==> src/rtl/fp_align_if.sv <==
// Handshake and data bundle between the FP alignment stage and its neighbours.
// slave = the alignment stage itself, master = whoever feeds and drains it.
interface fp_align_if;
   logic        inValid;
   logic        inReady;
   logic [31:0] A;
   logic [31:0] B;
   logic        outValid;
   logic        outReady;
   logic [7:0]  exponentOut;
   logic [23:0] mantissaLarge;
   logic [23:0] mantissaSmall;
   logic        signLarge;
   logic        signSmall;
   logic        guardBit;
   logic        roundBit;
   logic        stickyBit;
   logic        swapped;
   logic        isNaN;
   logic        isInf;

   modport slave (
      input  inValid, A, B, outReady,
      output inReady, outValid, exponentOut, mantissaLarge, mantissaSmall,
             signLarge, signSmall, guardBit, roundBit, stickyBit, swapped, isNaN, isInf
   );

   modport master (
      output inValid, A, B, outReady,
      input  inReady, outValid, exponentOut, mantissaLarge, mantissaSmall,
             signLarge, signSmall, guardBit, roundBit, stickyBit, swapped, isNaN, isInf
   );
endinterface

==> src/rtl/fp_align.sv <==
// Single-precision FP adder pre-add alignment: unpack, order by magnitude, multi-cycle right shift with G/R/S.
// Define FPALIGN_SUBNORMAL_EN to keep subnormals; otherwise exp==0 operands flush to signed zero.
module fp_align #(
   parameter int SHIFT_STEP = 1
) (
   input  logic      clock,
   input  logic      reset,
   fp_align_if.slave bus
);
   typedef enum logic [1:0] {IDLE, SHIFT, DONE} stateType;

   stateType    state, nextState;

   logic [7:0]  expA, expB, effExpA, effExpB, effExpL, effExpS, diff;
   logic [23:0] mantA, mantB, mantL, mantS;
   logic        bLarger, anyMaxExp, nanIn, infIn;

   logic [7:0]  exponentR, nextExponent;
   logic [23:0] mantLR, nextMantL;
   logic [25:0] alignR, nextAlign;
   logic        stickyR, nextSticky;
   logic        signLR, nextSignL, signSR, nextSignS;
   logic        swappedR, nextSwapped, nanR, nextNan, infR, nextInf;
   logic [7:0]  remainR, nextRemain;

   logic [4:0]  shiftAmt;
   logic [25:0] lostMask;

   assign expA = bus.A[30:23];
   assign expB = bus.B[30:23];

`ifdef FPALIGN_SUBNORMAL_EN
   assign effExpA = (expA == 8'd0) ? 8'd1 : expA;
   assign effExpB = (expB == 8'd0) ? 8'd1 : expB;
   assign mantA   = {expA != 8'd0, bus.A[22:0]};
   assign mantB   = {expB != 8'd0, bus.B[22:0]};
`else
   assign effExpA = expA;
   assign effExpB = expB;
   assign mantA   = (expA == 8'd0) ? 24'd0 : {1'b1, bus.A[22:0]};
   assign mantB   = (expB == 8'd0) ? 24'd0 : {1'b1, bus.B[22:0]};
`endif

   // Ordering uses the raw magnitude fields so a tie always keeps A as the larger operand.
   assign bLarger   = bus.B[30:0] > bus.A[30:0];
   assign effExpL   = bLarger ? effExpB : effExpA;
   assign effExpS   = bLarger ? effExpA : effExpB;
   assign mantL     = bLarger ? mantB : mantA;
   assign mantS     = bLarger ? mantA : mantB;
   assign diff      = effExpL - effExpS;
   assign anyMaxExp = (expA == 8'hFF) || (expB == 8'hFF);
   assign nanIn     = ((expA == 8'hFF) && (bus.A[22:0] != 23'd0)) ||
                      ((expB == 8'hFF) && (bus.B[22:0] != 23'd0));
   assign infIn     = anyMaxExp && !nanIn;

   // alignR holds {mantissaSmall, guard, round}; bits falling off the bottom feed sticky.
   assign shiftAmt = (remainR < 8'(SHIFT_STEP)) ? remainR[4:0] : 5'(SHIFT_STEP);
   assign lostMask = (26'd1 << shiftAmt) - 26'd1;

   always_comb begin
      // NOTE: every next-value gets its hold default first, so no path leaves one unassigned (no latch).
      nextState    = state;
      nextExponent = exponentR;
      nextMantL    = mantLR;
      nextAlign    = alignR;
      nextSticky   = stickyR;
      nextSignL    = signLR;
      nextSignS    = signSR;
      nextSwapped  = swappedR;
      nextNan      = nanR;
      nextInf      = infR;
      nextRemain   = remainR;

      unique case (state)
         IDLE: begin
            if (bus.inValid) begin
               nextExponent = effExpL;
               nextMantL    = mantL;
               nextAlign    = {mantS, 2'b00};
               nextSticky   = 1'b0;
               nextSignL    = bLarger ? bus.B[31] : bus.A[31];
               nextSignS    = bLarger ? bus.A[31] : bus.B[31];
               nextSwapped  = bLarger;
               nextNan      = nanIn;
               nextInf      = infIn;
               nextRemain   = diff;
               if (anyMaxExp || (diff == 8'd0)) begin
                  nextState = DONE;
               end else if (diff >= 8'd26) begin
                  nextAlign  = '0;
                  nextSticky = |mantS;
                  nextRemain = 8'd0;
                  nextState  = DONE;
               end else begin
                  nextState = SHIFT;
               end
            end
         end
         SHIFT: begin
            nextAlign  = alignR >> shiftAmt;
            nextSticky = stickyR | (|(alignR & lostMask));
            nextRemain = remainR - 8'(shiftAmt);
            if (nextRemain == 8'd0) nextState = DONE;
         end
         DONE: begin
            if (bus.outReady) nextState = IDLE;
         end
         default: nextState = IDLE;
      endcase
   end

   always_ff @(posedge clock) begin
      // NOTE: non-blocking assignments so every register samples pre-edge values regardless of order.
      if (reset) begin
         state     <= IDLE;
         exponentR <= '0;
         mantLR    <= '0;
         alignR    <= '0;
         stickyR   <= 1'b0;
         signLR    <= 1'b0;
         signSR    <= 1'b0;
         swappedR  <= 1'b0;
         nanR      <= 1'b0;
         infR      <= 1'b0;
         remainR   <= '0;
      end else begin
         state     <= nextState;
         exponentR <= nextExponent;
         mantLR    <= nextMantL;
         alignR    <= nextAlign;
         stickyR   <= nextSticky;
         signLR    <= nextSignL;
         signSR    <= nextSignS;
         swappedR  <= nextSwapped;
         nanR      <= nextNan;
         infR      <= nextInf;
         remainR   <= nextRemain;
      end
   end

   assign bus.inReady       = (state == IDLE) && !reset;
   assign bus.outValid      = (state == DONE);
   assign bus.exponentOut   = exponentR;
   assign bus.mantissaLarge = mantLR;
   assign bus.mantissaSmall = alignR[25:2];
   assign bus.guardBit      = alignR[1];
   assign bus.roundBit      = alignR[0];
   assign bus.stickyBit     = stickyR;
   assign bus.signLarge     = signLR;
   assign bus.signSmall     = signSR;
   assign bus.swapped       = swappedR;
   assign bus.isNaN         = nanR;
   assign bus.isInf         = infR;
endmodule

==> src/flat_wrapper.sv <==
// flat-port wrapper written by rule: the top's interface ports become plain ports
module fp_align_flat 
#(
   parameter int SHIFT_STEP = 1
)
  (clock, reset, bus_inValid, bus_A, bus_B, bus_outReady, bus_inReady, bus_outValid, bus_exponentOut, bus_mantissaLarge, bus_mantissaSmall, bus_signLarge, bus_signSmall, bus_guardBit, bus_roundBit, bus_stickyBit, bus_swapped, bus_isNaN, bus_isInf);
  fp_align_if bus_i ();
  input  logic clock;
  input  logic reset;
  input wire logic [$bits(bus_i.inValid)-1:0] bus_inValid;
  input wire logic [$bits(bus_i.A)-1:0] bus_A;
  input wire logic [$bits(bus_i.B)-1:0] bus_B;
  input wire logic [$bits(bus_i.outReady)-1:0] bus_outReady;
  output wire logic [$bits(bus_i.inReady)-1:0] bus_inReady;
  output wire logic [$bits(bus_i.outValid)-1:0] bus_outValid;
  output wire logic [$bits(bus_i.exponentOut)-1:0] bus_exponentOut;
  output wire logic [$bits(bus_i.mantissaLarge)-1:0] bus_mantissaLarge;
  output wire logic [$bits(bus_i.mantissaSmall)-1:0] bus_mantissaSmall;
  output wire logic [$bits(bus_i.signLarge)-1:0] bus_signLarge;
  output wire logic [$bits(bus_i.signSmall)-1:0] bus_signSmall;
  output wire logic [$bits(bus_i.guardBit)-1:0] bus_guardBit;
  output wire logic [$bits(bus_i.roundBit)-1:0] bus_roundBit;
  output wire logic [$bits(bus_i.stickyBit)-1:0] bus_stickyBit;
  output wire logic [$bits(bus_i.swapped)-1:0] bus_swapped;
  output wire logic [$bits(bus_i.isNaN)-1:0] bus_isNaN;
  output wire logic [$bits(bus_i.isInf)-1:0] bus_isInf;
  assign bus_i.inValid = bus_inValid;
  assign bus_i.A = bus_A;
  assign bus_i.B = bus_B;
  assign bus_i.outReady = bus_outReady;
  assign bus_inReady = bus_i.inReady;
  assign bus_outValid = bus_i.outValid;
  assign bus_exponentOut = bus_i.exponentOut;
  assign bus_mantissaLarge = bus_i.mantissaLarge;
  assign bus_mantissaSmall = bus_i.mantissaSmall;
  assign bus_signLarge = bus_i.signLarge;
  assign bus_signSmall = bus_i.signSmall;
  assign bus_guardBit = bus_i.guardBit;
  assign bus_roundBit = bus_i.roundBit;
  assign bus_stickyBit = bus_i.stickyBit;
  assign bus_swapped = bus_i.swapped;
  assign bus_isNaN = bus_i.isNaN;
  assign bus_isInf = bus_i.isInf;
  fp_align #(.SHIFT_STEP(SHIFT_STEP)) u_core (.clock(clock), .reset(reset), .bus(bus_i));
endmodule
==> config.mk <==
export PLATFORM = asap7
export DESIGN_NAME = fp_align_flat
export DESIGN_NICKNAME = d
export VERILOG_FILES = /design/src/rtl/fp_align_if.sv /design/src/rtl/fp_align.sv /design/src/flat_wrapper.sv
export SDC_FILE = /design/constraint.sdc
export NUM_CORES = 1
export LEC_CHECK = 0
export ABC_AREA = 1
export BUFFER_PORTS_ARGS = -buffer_cell BUFx3_ASAP7_75t_R
export CORE_ASPECT_RATIO = 0.9
export CORE_UTILIZATION = 40
export CORNER = TC
export CTS_BUF_LIST = BUFx2_ASAP7_75t_R
export CTS_CLUSTER_SIZE = 20
export DETAILED_ROUTE_END_ITERATION = 7
export HOLD_SLACK_MARGIN = 8.0
export PLACE_DENSITY_LB_ADDON = 0.1
export SLEW_MARGIN = 15
export SYNTH_ARGS = -nofsm -noshare
export SYNTH_HDL_FRONTEND = slang
export SYNTH_SLANG_ARGS = --single-unit
==> constraint.sdc <==
# times in ps, capacitances in fF
create_clock -name clock -period 540 [get_ports clock]
set_input_delay 54 -clock clock [delete_from_list [all_inputs] [get_ports clock]]
set_output_delay 54 -clock clock [all_outputs]
set_load 2 [all_outputs]
* Word level (Yosys, flattened, before mapping)
Index checks and enable logic that the tools add are counted.
** Operators by class
- Add/sub/neg operators :: 3
- Magnitude comparators :: 3
- Equal/unequal tests :: 7
- Shifts and indexed selects :: 2
- Multiplexer cells :: 27
- Bitwise gates (word level) :: 2
- Reductions and logical operators :: 22
** Operators with widths (count)
- 24-bit 2-to-1 mux :: 4
- 26-bit 2-to-1 mux :: 3
- 26-bit case mux with 2 select lines :: 1
- 23-bit nonzero test :: 2
- 8-bit 2-to-1 mux :: 5
- 8-bit logical NOT :: 4
- 31-bit greater-than comparator :: 1
- 26-bit bitwise AND :: 1
- 26-bit OR reduction :: 1
- 1-bit by 5-bit << shifter with 26-bit output, first input constant :: 1
- 26-bit by 5-bit right shift with 26-bit output :: 1
- 26-bit by 1-bit subtractor with 26-bit output, second input constant :: 1
- 24-bit OR reduction :: 1
- 8-bit equality test, second input constant :: 2
- 8-bit case mux with 2 select lines :: 1
- 2-bit 2-to-1 mux :: 5
- 8-bit by 5-bit >= comparator with 1-bit output, second input constant :: 1
- 8-bit by 1-bit < comparator with 1-bit output, second input constant :: 1
- 8-bit by 5-bit subtractor with 8-bit output :: 1
- 8-bit subtractor :: 1
- 2-bit case mux with 3 select lines :: 1
- 1-bit 2-to-1 mux :: 5
- 5-bit 2-to-1 mux :: 1
- 1-bit logical AND :: 4
- 12 further kinds :: 17
** Word-level totals
- Register bits after elaboration :: 74
- Output and inout port bits :: 66

* Depth between registers and ports, before layout
- Depth after elaboration :: 8
- Mapped depth :: 23
- Gate-level depth less buffers :: 19

* Worst setup path before layout
OpenSTA, ideal clock, no wires.
- Path type :: input to register
- From :: input port bus_A[29]
- To :: register u_core.alignR[25]
- Library setup time :: 20.6 ps
- Arrival time :: 492.6 ps
- Data required time :: 519.4 ps
- Path slack :: 26.8 ps
- Stages :: 23
- Buffers on the path :: 4
- Cells stage by stage :: BUFx6f -> XOR2x2 -> NOR2x1 -> NAND2x2 -> NOR2x2 -> NAND2x2 -> INVx2 -> NAND2x1 -> OAI21x1 -> BUFx4f -> NAND2x1 -> OAI21x1 -> NAND2x1 -> NAND2x1 -> AOI21x1 -> XOR2x2 -> INVx1 -> OAI21x1 -> OAI21x1 -> BUFx6f -> BUFx6f -> NAND2x1 -> AOI21x1
** Between the ends
- Cells in the longest elaborated chain, start to end :: 8
** RTL lines
- from (decl) :: line flat_wrapper.sv:11 : input wire logic [$bits(bus_i.A)-1:0] bus_A;
- 31-bit greater-than comparator :: line fp_align.sv:45 : assign bLarger = bus.B[30:0] > bus.A[30:0];
- 8-bit 2-to-1 mux (on tied branches) :: line fp_align.sv:46, fp_align.sv:47
- 8-bit subtractor :: line fp_align.sv:50 : assign diff = effExpL - effExpS;
- 8-bit by 5-bit >= comparator with 1-bit output or 8-bit logical NOT (tied branches) :: line fp_align.sv:89, fp_align.sv:87
- 26-bit 2-to-1 mux or 1-bit logical OR (tied branches) :: line fp_align.sv:89, fp_align.sv:87
- 26-bit 2-to-1 mux * :: line fp_align.sv:87 : if (anyMaxExp || (diff == 8'd0)) begin
- 26-bit 2-to-1 mux * :: line fp_align.sv:76 : if (bus.inValid) begin
- 26-bit case mux with 2 select lines * :: line fp_align.sv:74 : unique case (state)
- to (signal assigned) :: line fp_align.sv:130 : alignR <= nextAlign;
- to (decl) :: line fp_align.sv:20 : logic [25:0] alignR, nextAlign;
Mark *: on every way between the ends. The rest lies on a longest branch, timed or not. The select of a mux whose other input is x is not followed.
A chain may end at the register's enable or synchronous reset.

* Final worst setup path
- From :: input port bus_A[28]
- To :: register u_core.alignR[11]
Same word-level chain as after synthesis.

==> reports/metrics.csv <==
metric,value,unit
status,finished clean,
Overall Global Routing Usage,9.49,%
nets@finish,1085,
# IOs,134,
PortBufs,133,
Crit path arrival time,528,ps
setup ws final,66.8,ps
Initial Util,41.1,%
reg2reg end,u_core.state[1]$_SDFFE_PP0P_,
Syn-to-layout area delta,13.4,%
unrepaired setup endpoints after global routing,false,
worst-path maximum fanout,29,
root buf cell,BUFx2,
Mapped Area,99.1,um^2
total die area,315,um^2
Reg2Reg Setup Slack,139,ps
Iter 0 DRT Violations,176,
First-pass DRT Iterations,4,
drt wl/cell,2.21,um
hold depth,3,
leakage power,0.0895,uW
crit end category,flop,
worst path required time,595,ps
Worst Clk Skew,7.02,ps
hold slack,13.2,ps
pin count of the biggest net entering global routing,59,
final core utilization,46.6,%
FP Rows,54,
Fin Setup TNS,0,ps
Synth Area per Inst,0.108,um^2
class of the worst hold path,in -> reg,
Final Wtd Congestion,0.569,
antenna diode count,0,
"Seq/Total Area, Yosys",21.8,%
hpwl dp,1.92,mm
Hold Path End,u_core.bus.mantissaLarge[15]$_SDFFE_PP0P_,
routed via count,8128,
proportion of layout cells with a drive suffix above 1,29.5,%
core area,241,um^2
Setup Slack @ Placement,0.534,ps
Inst Count DP,1112,
Worst R2R Path Depth,11,
Remaining DRCs,0,
max_cap viols,0,
via-per-instance ratio,7.19,
Syn Inst Count,915,
"most common cell after layout, fill and taps aside",BUFx3,
Sink Count,74,
actual slew at the worst max-slew pin,184,ps
CTS tree,done,
H-tree levels,3,
hold path startpoint,bus_B[15],
"commonest non-fill, non-tap cells in the layout","BUFx3 (146), INVx1 (140), NAND2x1 (117)",
WL final,2.49,mm
Yosys reg bits,74,
f_max,2110,MHz
number of CTS-inserted buffers,9,
Die H,16.9,um
Max clock buf depth,2,
Mapped Nets,983,
total number of yosys warnings,1,
Final Cycle Share,87.6,%
Slew HR,42.5,%
r2r startpoint,u_core.remainR[2]$_SDFFE_PP0P_,
CTS resizes,0,
crit start category,input port,
global route overflow,0,
"Clk Latency, worst-skew pair",69,ps
Unique masters post-synth,30,
clock transition at the registers of the reported paths,45,ps
final hold viol count,0,
"Cell Count, Final, Fillers Out",1130,
fin crit period,473,ps
Multi-input gate area,66.6,um^2
Pwr Density,8730,nW/um^2
width of the die,18.6,um
max-slew violation count,0,
fill count,1316,
first-pass GRT wire length,3.80,mm
VDD IR max,4.24,mV
flip-flop and latch area,21.6,um^2
Setup CP Type,in -> reg,
vias in the first global route,7121,
number of nets with antenna violations after routing,0,
Final Setup Violations,0,
Worst Setup SP,bus_A[28],
-- layout make-up --
type / count / share of cell area [%]
clock inverter: 7 / 0.584
timing repair buffer: 151 / 11.9
clock buffer: 9 / 0.584
multi-input combinational: 639 / 59.3
inverter: 142 / 5.56
sequential: 74 / 19.2
tap: 108 / 2.80
-- how the worst max path moves through the flow --
stage	end	slack, ps	depth (start not counted)
after floorplan	u_core.alignR[25]$_SDFFE_PP0P_	27	23
after global placement	u_core.alignR[6]$_SDFFE_PP0P_	6	21
after detailed placement	u_core.alignR[8]$_SDFFE_PP0P_	0.5	21
after CTS	u_core.alignR[19]$_SDFFE_PP0P_	78	21
after global routing	u_core.alignR[2]$_SDFFE_PP0P_	51	21
final	u_core.alignR[11]$_SDFFE_PP0P_	67	21
-- worst max-delay path, cell delays in order --
cell     delay [ps]
BUFx3            20
XOR2x2           40
NOR2x2           18
NAND2x2          20
NOR2x2           20
NAND2x2          21
INVx2            13
NAND2x1          15
OAI21x1          36
BUFx3            44
NOR2x1           14
AO21x1           25
OAI21x1          16
AOI21x1          25
NAND2x1          15
NOR2x1           18
OAI21x1          15
OAI21x1          17
BUFx10           34
NAND2x1          17
AOI21x1          14
-- where the power goes --
part / leakage, uW / internal [uW] / switching (uW)
sequential: 0.0166 / 258 / 40.6
combinational: 0.0715 / 271 / 318
clock: 0.00141 / 24.1 / 69.3
-- routing by layer --
| layer | wire length [um] | track usage (%) | up-vias |
|---|---|---|---|
| M6 | 0 | 0 | 0 |
| M4 | 249 | 2.45 | 85 |
| M7 | 0 | 0 | - |
| M3 | 990 | 15.2 | 486 |
| M2 | 1170 | 26.7 | 4334 |
| M1 | - | - | 3223 |
| M5 | 88 | 2.42 | 0 |
-- Yosys cell counts, drive strengths merged --
| cell type | instances | area share, % |
|---|---|---|
| INV | 142 | 6.3 |
| NAND2 | 119 | 11 |
| AO21 | 100 | 8.8 |
| NOR2 | 82 | 7.4 |
| DFFHQN | 74 | 22 |
| BUF | 60 | 4.7 |
| AOI21 | 56 | 6.6 |
| AND2 | 51 | 4.5 |
| OAI21 | 34 | 4.0 |
| AO32 | 30 | 3.5 |
| XOR2 | 28 | 4.5 |
| AND3 | 27 | 2.4 |
| XNOR2 | 19 | 3.1 |
| OR3 | 18 | 1.6 |
| OA21 | 17 | 1.8 |
| OA211 | 12 | 1.4 |
| AOI211 | 10 | 1.8 |
| AOI221 | 10 | 2.1 |
| AND4 | 6 | 0.62 |
| OR5 | 6 | 0.71 |
| OR4 | 5 | 0.52 |
| NAND3 | 4 | 0.65 |
| AND5 | 2 | 0.24 |
| AOI22 | 2 | 0.29 |
| AO221 | 1 | 0.15 |
-- cell families after synthesis --
logic type,share of synthesized area [%]
xor gates and xnor gates,7.61
AOI/OAI and AO/OA,30.4
and+or+nand+nor,29.2
DFF,21.8
buffers and inverters,11.0
-- what timing repair did --
item / 4_1_cts / 5_1_grt
setup endpoints to repair: 0 / 0
setup buffers: 0 / 0
hold buffers: 0 / 2
endpoints found under the hold margin: 0 / 2
-- registers in the layout (all words and copies together), names as in the netlist --
register	count
u_core.bus.isInf	1
u_core.bus.exponentOut	8
u_core.state	2
u_core.bus.signSmall	1
u_core.alignR	26
u_core.bus.mantissaLarge	24
u_core.bus.signLarge	1
u_core.bus.swapped	1
u_core.bus.isNaN	1
u_core.remainR	8
u_core.bus.stickyBit	1
-- stage by stage --
step	cell area [um^2]	total power, uW
floorplan	99.1	765
CTS	112	985
detailed placement	111	896
global placement	111	898
global route	112	1020
finish	112	981
Note: power is estimated with default switching activity, not from simulation.
